$ cat src/rtl/store_pkg.sv
// Shared types for the store read-modify-write unit: size encoding, FSM states
// and the default data width.
package store_pkg;

  localparam int XLEN_DEFAULT = 32;

  typedef enum logic [1:0] {
    SZ_B = 2'd0,
    SZ_H = 2'd1,
    SZ_W = 2'd2,
    SZ_D = 2'd3
  } size_e;

  typedef enum logic [2:0] {
    ST_IDLE,
    ST_READ,
    ST_WAIT,
    ST_WRITE,
    ST_ERR
  } state_e;

endpackage

$ cat src/rtl/store_lane_merge.sv
// Combinational byte-lane merge: overlays the store data onto the old memory
// word starting at the given lane, for the number of bytes implied by size.
module store_lane_merge
  import store_pkg::*;
#(
  parameter int XLEN = XLEN_DEFAULT
) (
  input  logic [XLEN-1:0]           old_word,
  input  logic [XLEN-1:0]           data,
  input  size_e                     size,
  input  logic [$clog2(XLEN/8)-1:0] lane,
  output logic [XLEN-1:0]           merged
);

  localparam int NB = XLEN / 8;

  int lane_i;
  int nbytes;

  always_comb begin
    merged = old_word;
    lane_i = int'(lane);
    case (size)
      SZ_B:    nbytes = 1;
      SZ_H:    nbytes = 2;
      SZ_W:    nbytes = 4;
      default: nbytes = NB;
    endcase
    for (int i = 0; i < NB; i++) begin
      if (i >= lane_i && i < lane_i + nbytes) begin
        merged[i*8 +: 8] = data[(i-lane_i)*8 +: 8];
      end
    end
  end

endmodule

$ cat src/rtl/store_rmw_unit.sv
// Store unit performing read-modify-write for sub-word stores and a direct
// write for full-width stores. Optional macro STORE_MISALIGN_CHECK_EN rejects misaligned stores.
module store_rmw_unit
  import store_pkg::*;
#(
  parameter int XLEN   = XLEN_DEFAULT,
  parameter int ADDR_W = 32
) (
  input  logic              clk,
  input  logic              rst,
  input  logic              req_valid,
  output logic              req_ready,
  input  logic [ADDR_W-1:0] req_addr,
  input  logic [1:0]        req_size,
  input  logic [XLEN-1:0]   req_data,
  output logic [ADDR_W-1:0] mem_addr,
  output logic              mem_rd_en,
  input  logic              mem_rd_valid,
  input  logic [XLEN-1:0]   mem_rd_data,
  output logic              mem_wr_en,
  output logic [XLEN-1:0]   mem_wr_data,
  output logic              done,
  output logic              misaligned
);

  localparam int LANE_W = $clog2(XLEN / 8);

  state_e              state;
  state_e              state_nx;
  size_e               req_sz;
  size_e               size_q;
  logic                full_req;
  logic                accept;
  logic [LANE_W-1:0]   lane_req;
  logic [LANE_W-1:0]   lane_q;
  logic [XLEN-1:0]     data_q;
  logic [XLEN-1:0]     merged;

  // A dword on a 32-bit datapath behaves as a word; lane rounds down to a size multiple.
  always_comb begin
    req_sz = size_e'(req_size);
    if (XLEN == 32 && req_sz == SZ_D) req_sz = SZ_W;
    full_req = (XLEN == 32) ? (req_sz == SZ_W) : (req_sz == SZ_D);
    lane_req = req_addr[LANE_W-1:0];
    case (req_sz)
      SZ_H:    lane_req[0]   = 1'b0;
      SZ_W:    lane_req[1:0] = 2'b00;
      default: ;
    endcase
  end

`ifdef STORE_MISALIGN_CHECK_EN
  logic misalign_req;

  always_comb begin
    case (req_sz)
      SZ_H:    misalign_req = req_addr[0];
      SZ_W:    misalign_req = |req_addr[1:0];
      SZ_D:    misalign_req = |req_addr[2:0];
      default: misalign_req = 1'b0;
    endcase
  end
`endif

  assign accept = req_valid && (state == ST_IDLE);

  always_ff @(posedge clk or posedge rst) begin
    if (rst) state <= ST_IDLE;
    else     state <= state_nx;
  end

  always_comb begin
    state_nx   = state;
    req_ready  = 1'b0;
    mem_rd_en  = 1'b0;
    mem_wr_en  = 1'b0;
    done       = 1'b0;
    misaligned = 1'b0;
    case (state)
      ST_IDLE: begin
        req_ready = 1'b1;
        if (req_valid) begin
          if (full_req) state_nx = ST_WRITE;
          else          state_nx = ST_READ;
`ifdef STORE_MISALIGN_CHECK_EN
          if (misalign_req) state_nx = ST_ERR;
`endif
        end
      end
      ST_READ: begin
        mem_rd_en = 1'b1;
        state_nx  = ST_WAIT;
      end
      ST_WAIT: begin
        if (mem_rd_valid) state_nx = ST_WRITE;
      end
      ST_WRITE: begin
        mem_wr_en = 1'b1;
        done      = 1'b1;
        state_nx  = ST_IDLE;
      end
`ifdef STORE_MISALIGN_CHECK_EN
      ST_ERR: begin
        misaligned = 1'b1;
        state_nx   = ST_IDLE;
      end
`endif
      default: state_nx = ST_IDLE;
    endcase
  end

  // Request capture: outputs visible to memory are cleared by reset.
  always_ff @(posedge clk or posedge rst) begin
    if (rst) begin
      mem_addr    <= '0;
      mem_wr_data <= '0;
    end else begin
      if (accept) begin
        mem_addr <= {req_addr[ADDR_W-1:LANE_W], {LANE_W{1'b0}}};
        if (full_req) mem_wr_data <= req_data;
      end else if (state == ST_WAIT && mem_rd_valid) begin
        mem_wr_data <= merged;
      end
    end
  end

  always_ff @(posedge clk) begin
    if (accept) begin
      data_q <= req_data;
      size_q <= req_sz;
      lane_q <= lane_req;
    end
  end

  store_lane_merge #(
    .XLEN(XLEN)
  ) u_merge (
    .old_word(mem_rd_data),
    .data    (data_q),
    .size    (size_q),
    .lane    (lane_q),
    .merged  (merged)
  );

endmodule

$ cat config.mk
export PLATFORM = ihp-sg13g2
export DESIGN_NAME = store_rmw_unit
export DESIGN_NICKNAME = d
export VERILOG_FILES = /design/src/rtl/store_pkg.sv /design/src/rtl/store_lane_merge.sv /design/src/rtl/store_rmw_unit.sv
export SDC_FILE = /design/constraint.sdc
export NUM_CORES = 1
export LEC_CHECK = 0
export BUFFER_PORTS_ARGS = -buffer_cell sg13g2_buf_4
export CORE_MARGIN = 18
export CORE_UTILIZATION = 35
export DETAILED_ROUTE_END_ITERATION = 10
export MAX_ROUTING_LAYER = Metal4
export SYNTH_ARGS = -nofsm -noshare
export SYNTH_HDL_FRONTEND = slang
export SYNTH_SLANG_ARGS = --single-unit
$ cat constraint.sdc
create_clock -name clk -period 1.65 [get_ports clk]
set_input_delay 0.33 -clock clk [delete_from_list [all_inputs] [get_ports clk]]
set_output_delay 0.33 -clock clk [all_outputs]
set_load 0.1 [all_outputs]
# Yosys cells after proc, flatten, opt, wreduce, memory -nomap -nowiden
# Index checks and enable logic that the tools add are counted.
[totals]
input_bits = 102
reg_bits = 101
[op_classes]
n_mux = 16
shifts = 4
n_eq_ne = 10
addsub = 5
n_reduce_logical = 11
n_lt_le_gt_ge = 7
[op_table]
columns = ["operator", "count"]
rows = [
  ["$shiftx A32 B32 Y8", 4],
  ["$mux W32", 3],
  ["$lt A3 B32 Y1 const A", 2],
  ["$lt A2 B32 Y1 const A", 1],
  ["$mux W8", 4],
  ["$pmux W3 S3", 1],
  ["$eq A3 B2 Y1 const B", 2],
  ["$mux W3", 2],
  ["$ne A2 B2 Y1 const B", 3],
  ["$pmux W3 S2", 1],
  ["$sub A1 B2 Y3 const A", 2],
  ["$sub A2 B2 Y3 const A", 2],
  ["$logic_and A1 B1 Y1", 5],
  ["$add A2 B3 Y4", 1],
  ["$eq A2 B1 Y1 const B", 2],
  ["$eq A2 B2 Y1 const B", 2],
  ["$ge A1 B2 Y1 const A", 2],
  ["$lt A1 B4 Y1 const A", 1],
  ["$mux W2", 2],
  ["$reduce_and A2 Y1", 2],
  ["$eq A3 B1 Y1 const B", 1],
  ["$logic_not A3 Y1", 1],
  ["$mux W1", 3],
  ["$ge A2 B2 Y1 const A", 1],
  ["3 further kinds", 3],
]

# Logic depth before layout (Yosys ltp)
# Gate-level depths: netlist of the first run.
[depth]
word_depth = 8
mapped_depth = 8
depth_no_buf = 5

# Hierarchy
# Synthesis of the first run repeated with hierarchy kept, for this count alone.
[unflattened]
hier_cells = 363
area_unflattened_um2 = 9643.5
[by_module_without_submodules]
columns = ["mod", "cells_per_inst", "seq_area_each_um2", "n_inst", "area_per_inst_um2"]
rows = [
  ["store_rmw_unit", 267, 4898.9, 1, 8005.1],
  ["store_lane_merge", 96, 0.0, 1, 1638.4],
]

# Worst setup path before layout of the first run
# OpenSTA, ideal clock, no wires.
[synth_path]
path_type = "reg-to-output"
start = "register state[0]"
end = "output port mem_wr_en"
arrival_ns = 1.050
required_ns = 1.320
path_stages_with_launch = 4
n_path_buf = 2
setup_slack_ns = 0.270
cell_sequence = "dfrbpq_1 -> buf_8 -> and2_1 -> buf_1"
[synth_via]
elab_chain_len = 2
[synth_lines]
columns = ["item", "line", "text"]
rows = [
  ["start: declaration", "store_rmw_unit.sv:28", "state_e state;"],
  ["start signal: assignment", "store_rmw_unit.sv:69", "else state <= state_nx;"],
  ["$eq A3 B2 Y1", "--", ""],
  ["$mux W1", "--", ""],
  ["end: declaration", "store_rmw_unit.sv:20", "output logic mem_wr_en,"],
]
# Every way passes these cells.

# Final worst setup path of the first run
[layout_path]
start = "register state[0]"
end = "register data_q[5]"
[layout_via]
elab_chain_len = 2
[layout_lines]
columns = ["item", "line", "text"]
rows = [
  ["$logic_not A3 Y1", "store_rmw_unit.sv:65", "assign accept = req_valid && (state == ST_IDLE);"],
  ["$logic_and A1 B1 Y1", "store_rmw_unit.sv:65", ""],
  ["end signal: assignment", "store_rmw_unit.sv:129", "data_q <= req_data;"],
  ["end: declaration", "store_rmw_unit.sv:36", "logic [XLEN-1:0] data_q;"],
]
# Every way passes these cells.
# A chain may end at the register's enable or synchronous reset.

==> results of run 1 <==
==> through the flow <==
step / power (mW) / cell area (sq um)
after floorplan: 10.7 / 9610
after global placement: 12.2 / 11700
after detailed placement: 12.3 / 11700
after CTS: 14.5 / 12500
after global routing: 15.1 / 12500
final: 14.4 / 12500
==> logic make-up after synthesis <==
kind of cell | synth area share [%]
compound gates | 8.74
buf+inv | 7.85
flops | 52.5
mux | 21.3
other cells | 0.155
simple gates | 9.46
==> worst min path at each step <==
stage / from / to / slack, ns / cells past startpoint
global placement: mem_wr_data[25] / mem_wr_data[25] / 0.30 / 2
CTS: mem_rd_data[30] / mem_wr_data[30] / 0.18 / 3
finish: mem_rd_data[30] / mem_wr_data[30] / 0.20 / 3
global route: mem_rd_data[30] / mem_wr_data[30] / 0.18 / 3
detailed placement: mem_wr_data[25] / mem_wr_data[25] / 0.30 / 2
floorplan: data_q[24] / data_q[24] / 0.28 / 2
==> layout by cell type (no fill, tap or decap) <==
master,Yosys,routed
tiehi,1,36
nand2_2,2,2
dfrbpq_1,100,100
mux4_1,7,7
tielo,1,3
inv_2,0,1
nor2_1,28,28
a21oi_1,29,29
buf_2,7,8
nor2_2,3,3
a221oi_1,1,1
a21o_1,2,2
inv_1,6,17
nor2b_1,5,5
nand4_1,1,1
buf_1,4,39
buf_16,2,16
a22oi_1,23,23
nand3_1,2,2
mux2_1,95,95
nand2_1,28,28
o21ai_1,29,29
nor3_1,1,1
nand2b_1,26,26
buf_8,17,1
nor3_2,1,1
buf_4,8,170
and2_1,4,4
or2_1,3,3
nand3b_1,1,1
nor4_1,1,1
==> cells in the mapped netlist <==
cell type,number
a21oi_1,29
nor3_1,1
buf_16,2
tielo,1
tiehi,1
o21ai_1,29
buf_4,8
or2_1,3
buf_2,7
and2_1,4
nor4_1,1
nand4_1,1
nor3_2,1
nor2_1,28
a221oi_1,1
inv_1,6
nand2_2,2
nor2_2,3
a21o_1,2
nand3_1,2
mux2_1,95
buf_8,17
dfrbpq_1,100
a22oi_1,23
nand2b_1,26
nand3b_1,1
mux4_1,7
nor2b_1,5
nand2_1,28
buf_1,4
==> routing by layer <==
| layer | vias to the layer above | GRT usage, % | routed length [microns] |
|---|---|---|---|
| Metal1 | 2067 | - | - |
| Metal4 | 0 | 0.0335 | 588 |
| Metal5 | - | - | 0 |
| Metal2 | 1808 | 16.6 | 10400 |
| Metal3 | 74 | 12.5 | 10400 |
==> state kept, by name, summed over array words and instances, names as in the netlist <==
| register | flops |
|---|---|
| data_q | 32 |
| size_q | 2 |
| lane_q | 2 |
| mem_wr_data | 32 |
| mem_addr | 30 |
| state | 2 |
==> area by class of cell <==
cell class	count	area (sq um)
Clock buffer	17	749
Multi-Input combinational cell	292	3690
Tie cell	39	283
Timing Repair Buffer	217	2820
Sequential cell	100	4900
Inverter	6	34.5
Fill cell	1453	13300
Clock inverter	12	65.3
==> power groups by stage <==
| stage | Sequential [mW] | Clock [mW] | Combinational [mW] |
|---|---|---|---|
| 2_1_floorplan | 7.88 | 0 | 2.87 |
| 3_3_place_gp | 5.53 | 0 | 6.65 |
| 3_5_place_dp | 5.56 | 0 | 6.72 |
| 4_1_cts | 5.55 | 2.26 | 6.74 |
| 5_1_grt | 5.66 | 2.34 | 7.06 |
| 6_report | 5.53 | 2.21 | 6.68 |
==> worst min-delay path: stages <==
cell,delay (ns)
buf_4,0.06
nand2_1,0.03
a21oi_1,0.05
==> flow_summary.yaml, run 1 <==
outcome:
  status: "complete, but fails checks"
  failed_checks: "fanout limit"
critical_path:
  start_kind: "flop"
  ff2ff_path_depth: 5
  reg2reg_from: "state[0]"
  path_class: "flop to flop"
  timing.rr.end: "data_q[5]"
  worstPathCellList: "nor2_2 -> and2_1 -> buf_1 -> buf_1 -> mux2_1"
  path_depth: 5
  crit_buf_inv: 2
  ff2ff_setup_slack_ns: 0.35
  crit_end: "data_q[5]"
  slowest_stage: "dfrbpq_1"
  path_max_fanout: 8
  cp_top_family: "buffers and inverters"
  endpoint_kind: "flop"
  crit_arrival_ns: 1.47
  worst_path_most_repeated_cell: "buf_1"
  crit_path_start: "state[0]"
  crit_required_ns: 1.83
  slowest_delay_ns: 0.24
cells_and_area:
  stdcell_count: 683
  syn2layout_area_growth_pct: 34.4
  antenna_cells: 0
  fin_util_pct: 48.6
  final_net_count: 775
  drive_gt1_share_pct: 29.6
logic_synthesis:
  synth-seq-area-share_pct: 52.5
  syn_area_sq_mm: 0.00934
  synth_cell_types: 30
  ys_ff_latch: 100
  syn_avg_cell_area_sq_um: 21.3
  yosys_warnings: 1
  synth.top_cell.area_share_pct: 52.5
  synthTopCellsByArea: "dfrbpq_1 52%, mux2_1 18%, buf_8 4.3%, mux4_1 2.9%, a21oi_1 2.8%"
  postSynthCellCount: 438
  synth_top_area_cell: "dfrbpq_1"
pwr:
  clock_power_share_pct: 15.3
  seq_power_share_pct: 38.3
  p_leak_nw: 935
  ir_drop_v: 0.0122
  p_comb_share_pct: 46.3
  internal_power_mw: 8.87
  netSwitchingFraction_pct: 38.5
  switchingPower_mw: 5.56
  power_density_mw_per_mm2: 1150
floorplan:
  row_count: 42
  start_util_pct: 36.1
  fp.dieArea_sq_mm: 0.0397
  die_w_microns: 199
  die_h_microns: 199
  ioPinCount: 171
  coreArea_sq_mm: 0.0258
  nWellTaps: 0
sta:
  rsz0062_at_grt: "no"
  finalHoldViolCount: 0
  final.min_clock_period_ns: 1.30
  slew_headroom_pct: 89.9
  worst_slack_ns: 0.353
  fmax_ghz: 0.771
  tightest_slew_ns: 0.253
  period_share_pct: 78.6
  drv_fanout: 1
  fin_tns_setup_ns: 0
  whs_ns: 0.199
  finalMaxSlewViolations: 0
  finalSetupViolCount: 0
  skew_ns: 0.00641
placed_design:
  dpl.hpwl_mm: 17.7
  dp_slack_ns: 0.284
  numPlacedInstances: 654
  gp_congestion: 0.627
  io_buffers: 167
clocking:
  clkSinkCount: 100
  clk_latency_ns: 0.30
  cts-root-buf: "buf_8"
  cts_hold_buf: 0
  cts_made_buffers: 17
  htreeDepth: 4
  ctsResizeCount: 0
  cts_tree: "done"
  clkTransAtPathRegs_ns: 0.03
  clockBufferDepth: 2
  postCtsSetupBuffers: 0
drt:
  drc: 0
  vias: 3949
  wl_mm: 21.3
  drtPass1Iterations: 4
  postRouteAntennaNets: 0
  vias_per_cell: 5.78
  drt_iter0_markers: 193
  wire_per_inst_microns: 31.2
global_route:
  grt_usage_pct: 9.94
  grt_max_degree: 17
  grt-ovfl-total: 0
  antenna_found_initial: 0
  grt_pass1_wl_mm: 31.6
  grt_pass1_vias: 4417
min_path:
  hp-class: "input port to flop"
run:
  drv_cap: 0
Power figures use the tool's default switching activity.
==> run 2, diff against run 1 <==
--- a/config.mk
+++ b/config.mk
@@ -5,6 +5,7 @@
 export SDC_FILE = /design/constraint.sdc
 export NUM_CORES = 1
 export LEC_CHECK = 0
+export ABC_AREA = 1
 export BUFFER_PORTS_ARGS = -buffer_cell sg13g2_buf_4
 export CORE_MARGIN = 18
 export CORE_UTILIZATION = 35
==> constraint.sdc (replaced) <==
create_clock -name clk -period 1.3 [get_ports clk]
set_input_delay 0.26 -clock clk [delete_from_list [all_inputs] [get_ports clk]]
set_output_delay 0.26 -clock clk [all_outputs]
set_load 0.1 [all_outputs]
==> flow_summary.yaml, run 2 <==
drt:
  drt_iter0_markers: 144
  postRouteAntennaNets: 0
  wl_mm: 22.0
  drc: 0
  vias_per_cell: 5.10
  vias: 4442
  drtPass1Iterations: 4
  wire_per_inst_microns: 25.3
cells_and_area:
  final_net_count: 963
  final_common_cell: "buf_4"
  fill_cells: 1614
  regArea_sq_mm: 0.00490
  syn2layout_area_growth_pct: 38.3
  multi_input_area_sq_mm: 0.00368
  drive_gt1_share_pct: 25.7
  antenna_cells: 0
  layout_common_cells: "168 x buf_4, 128 x nand2_1, 100 x dfrbpq_1"
  reg.largest.list: "data_q: 32 flops, mem_wr_data: 32 flops, mem_addr: 30 flops"
  stdcell_count: 871
pwr:
  p_comb_share_pct: 47.9
  internal_power_mw: 11.0
  netSwitchingFraction_pct: 40.6
  power_density_mw_per_mm2: 1420
  clock_power_share_pct: 15.2
  p_leak_nw: 933
  switchingPower_mw: 7.50
  finalPower_mw: 18.5
  seq_power_share_pct: 36.9
  ir_drop_v: 0.0148
floorplan:
  ioPinCount: 171
  die_h_microns: 200
  start_util_pct: 35.4
  fp.dieArea_sq_mm: 0.0400
  nWellTaps: 0
  die_w_microns: 200
  row_count: 43
  coreArea_sq_mm: 0.0266
clocking:
  cts_tree: "done"
  clkSinkCount: 100
  clkTransAtPathRegs_ns: 0.03
  clk_latency_ns: 0.30
  postCtsSetupBuffers: 0
  clockBufferDepth: 2
  cts_hold_buf: 0
  cts_made_buffers: 17
  cts-root-buf: "buf_8"
  ctsResizeCount: 0
  htreeDepth: 4
critical_path:
  crit_arrival_ns: 1.36
  endpoint_kind: "flop"
  start_kind: "flop"
  path_class: "flop to flop"
  cp_top_family: "simple AND/OR/NAND/NOR gates"
  slowest_delay_ns: 0.23
  slowest_stage: "dfrbpq_1"
  worstPathCellList: "nor3_2 -> buf_4 -> buf_1 -> nand2_1 -> and2_1 -> a21oi_1"
  path_max_fanout: 8
  crit_required_ns: 1.48
  crit_buf_inv: 2
sta:
  rsz0062_at_grt: "no"
  drv_fanout: 1
  tightest_slew_ns: 0.282
  fin_tns_setup_ns: 0
  slew_headroom_pct: 88.7
  whs_ns: 0.132
  finalSetupViolCount: 0
  period_share_pct: 90.3
  finalMaxSlewViolations: 0
  skew_ns: 0.0121
  finalHoldViolCount: 0
  worst_slack_ns: 0.126
  final.min_clock_period_ns: 1.17
  fmax_ghz: 0.852
placed_design:
  numPlacedInstances: 842
  dp_slack_ns: 0.0155
  gp_congestion: 0.674
  dpl.hpwl_mm: 18.6
  io_buffers: 167
logic_synthesis:
  synth-seq-area-share_pct: 52.0
  syn_avg_cell_area_sq_um: 15.6
  synthTopCellsByArea: "dfrbpq_1 52%, nand2_1 9.9%, mux2_1 5.8%, a21oi_1 4.8%, o21ai_1 4.3%"
  synth_top_area_cell: "dfrbpq_1"
  synth_ff_type: "dfrbpq_1"
  yosysMostFrequentCell: "nand2_1"
  ys_ff_latch: 100
  syn_area_sq_mm: 0.00942
  synth.cells.most_frequent: "128 x nand2_1, 100 x dfrbpq_1, 58 x inv_1"
  yosys_warnings: 1
  synth_cell_types: 24
  synth.top_cell.area_share_pct: 52.0
  postSynthCellCount: 605
global_route:
  grt_pass1_wl_mm: 33.3
  antenna_found_initial: 0
  grt_usage_pct: 10.3
  grt_max_degree: 17
  grt_pass1_vias: 4955
  grt-ovfl-total: 0
run:
  drv_cap: 0
outcome:
  failed_checks: "fanout limit"
  status: "complete, but fails checks"
min_path:
  hp-class: "input port to flop"
-- run 2: cell types whose count changed after synthesis, moves of 10 or more --
| cell | previous run | this run |
|---|---|---|
| nand2_1 | 28 | 128 |
| mux2_1 | 95 | 30 |
| inv_1 | 6 | 58 |
| nand3_1 | 2 | 36 |
| and2_1 | 4 | 31 |
| a22oi_1 | 23 | 0 |
| nor2_1 | 28 | 51 |
| a21oi_1 | 29 | 50 |
| o21ai_1 | 29 | 45 |
| buf_2 | 7 | 17 |
-- run 2: final cells by class --
| type | count | share of cell area, % |
|---|---|---|
| Timing Repair Buffer | 235 | 23.1 |
| Clock buffer | 17 | 5.75 |
| Inverter | 61 | 2.63 |
| Tie cell | 39 | 2.17 |
| Clock inverter | 12 | 0.501 |
| Sequential cell | 100 | 37.6 |
| Multi-Input combinational cell | 407 | 28.2 |
-- run 2: worst paths after layout --
check                                   to  depth (start not counted)  slack [ns]    startpoint
max in group asynchronous     mem_addr[20]                          4        0.66           rst
max reg2reg                mem_wr_data[17]                          6        0.13      state[1]
max                        mem_wr_data[17]                          6        0.13      state[1]
min in group asynchronous     mem_addr[31]                          2        0.26           rst
min reg2reg                     data_q[26]                          2        0.30    data_q[26]
min                             data_q[13]                          3        0.13  req_data[13]
-- run 2: through the flow --
stage                     util [%]  area [sq um]
after global routing          49.0         13000
after CTS                     49.0         13000
after floorplan                  -          9690
after detailed placement      45.9         12200
after global placement        45.9         12200
final                         49.0         13000
-- run 2: power by group through the flow --
stage	clock [mW]	sequential (mW)	combinational, mW
after floorplan	0	9.85	3.53
after global placement	0	6.84	8.85
after detailed placement	0	6.85	8.90
after CTS	2.86	6.83	8.91
after global routing	2.97	6.94	9.48
final	2.80	6.81	8.84
-- run 2: cells by family (layout without fill, tap and decap cells) --
| logic type | Yosys count | in the layout | synth area share [%] |
|---|---|---|---|
| compound gates | 98 | 98 | 9.59 |
| flops | 100 | 100 | 52.0 |
| mux | 30 | 30 | 5.78 |
| simple gates | 278 | 278 | 23.5 |
| xor+xnor | 1 | 1 | 0.154 |
| buf+inv | 96 | 325 | 8.78 |
| other cells | 2 | 39 | 0.154 |
-- run 2: layer usage --
layer	wire length [microns]	global-route usage (%)	share of wire [%]	vias up
Metal5	0	-	0	-
Metal4	223	0.0666	1.0	0
Metal3	10200	12.6	46	33
Metal2	11600	17.6	53	1927
Metal1	-	-	-	2482
-- run 2: worst min-delay path: cells and delay by family --
family / cells / cell delay [ns]
and+or+nand+nor: 1 / 0.04
AOI/OAI and AO/OA: 1 / 0.04
buffers and inverters: 1 / 0.06
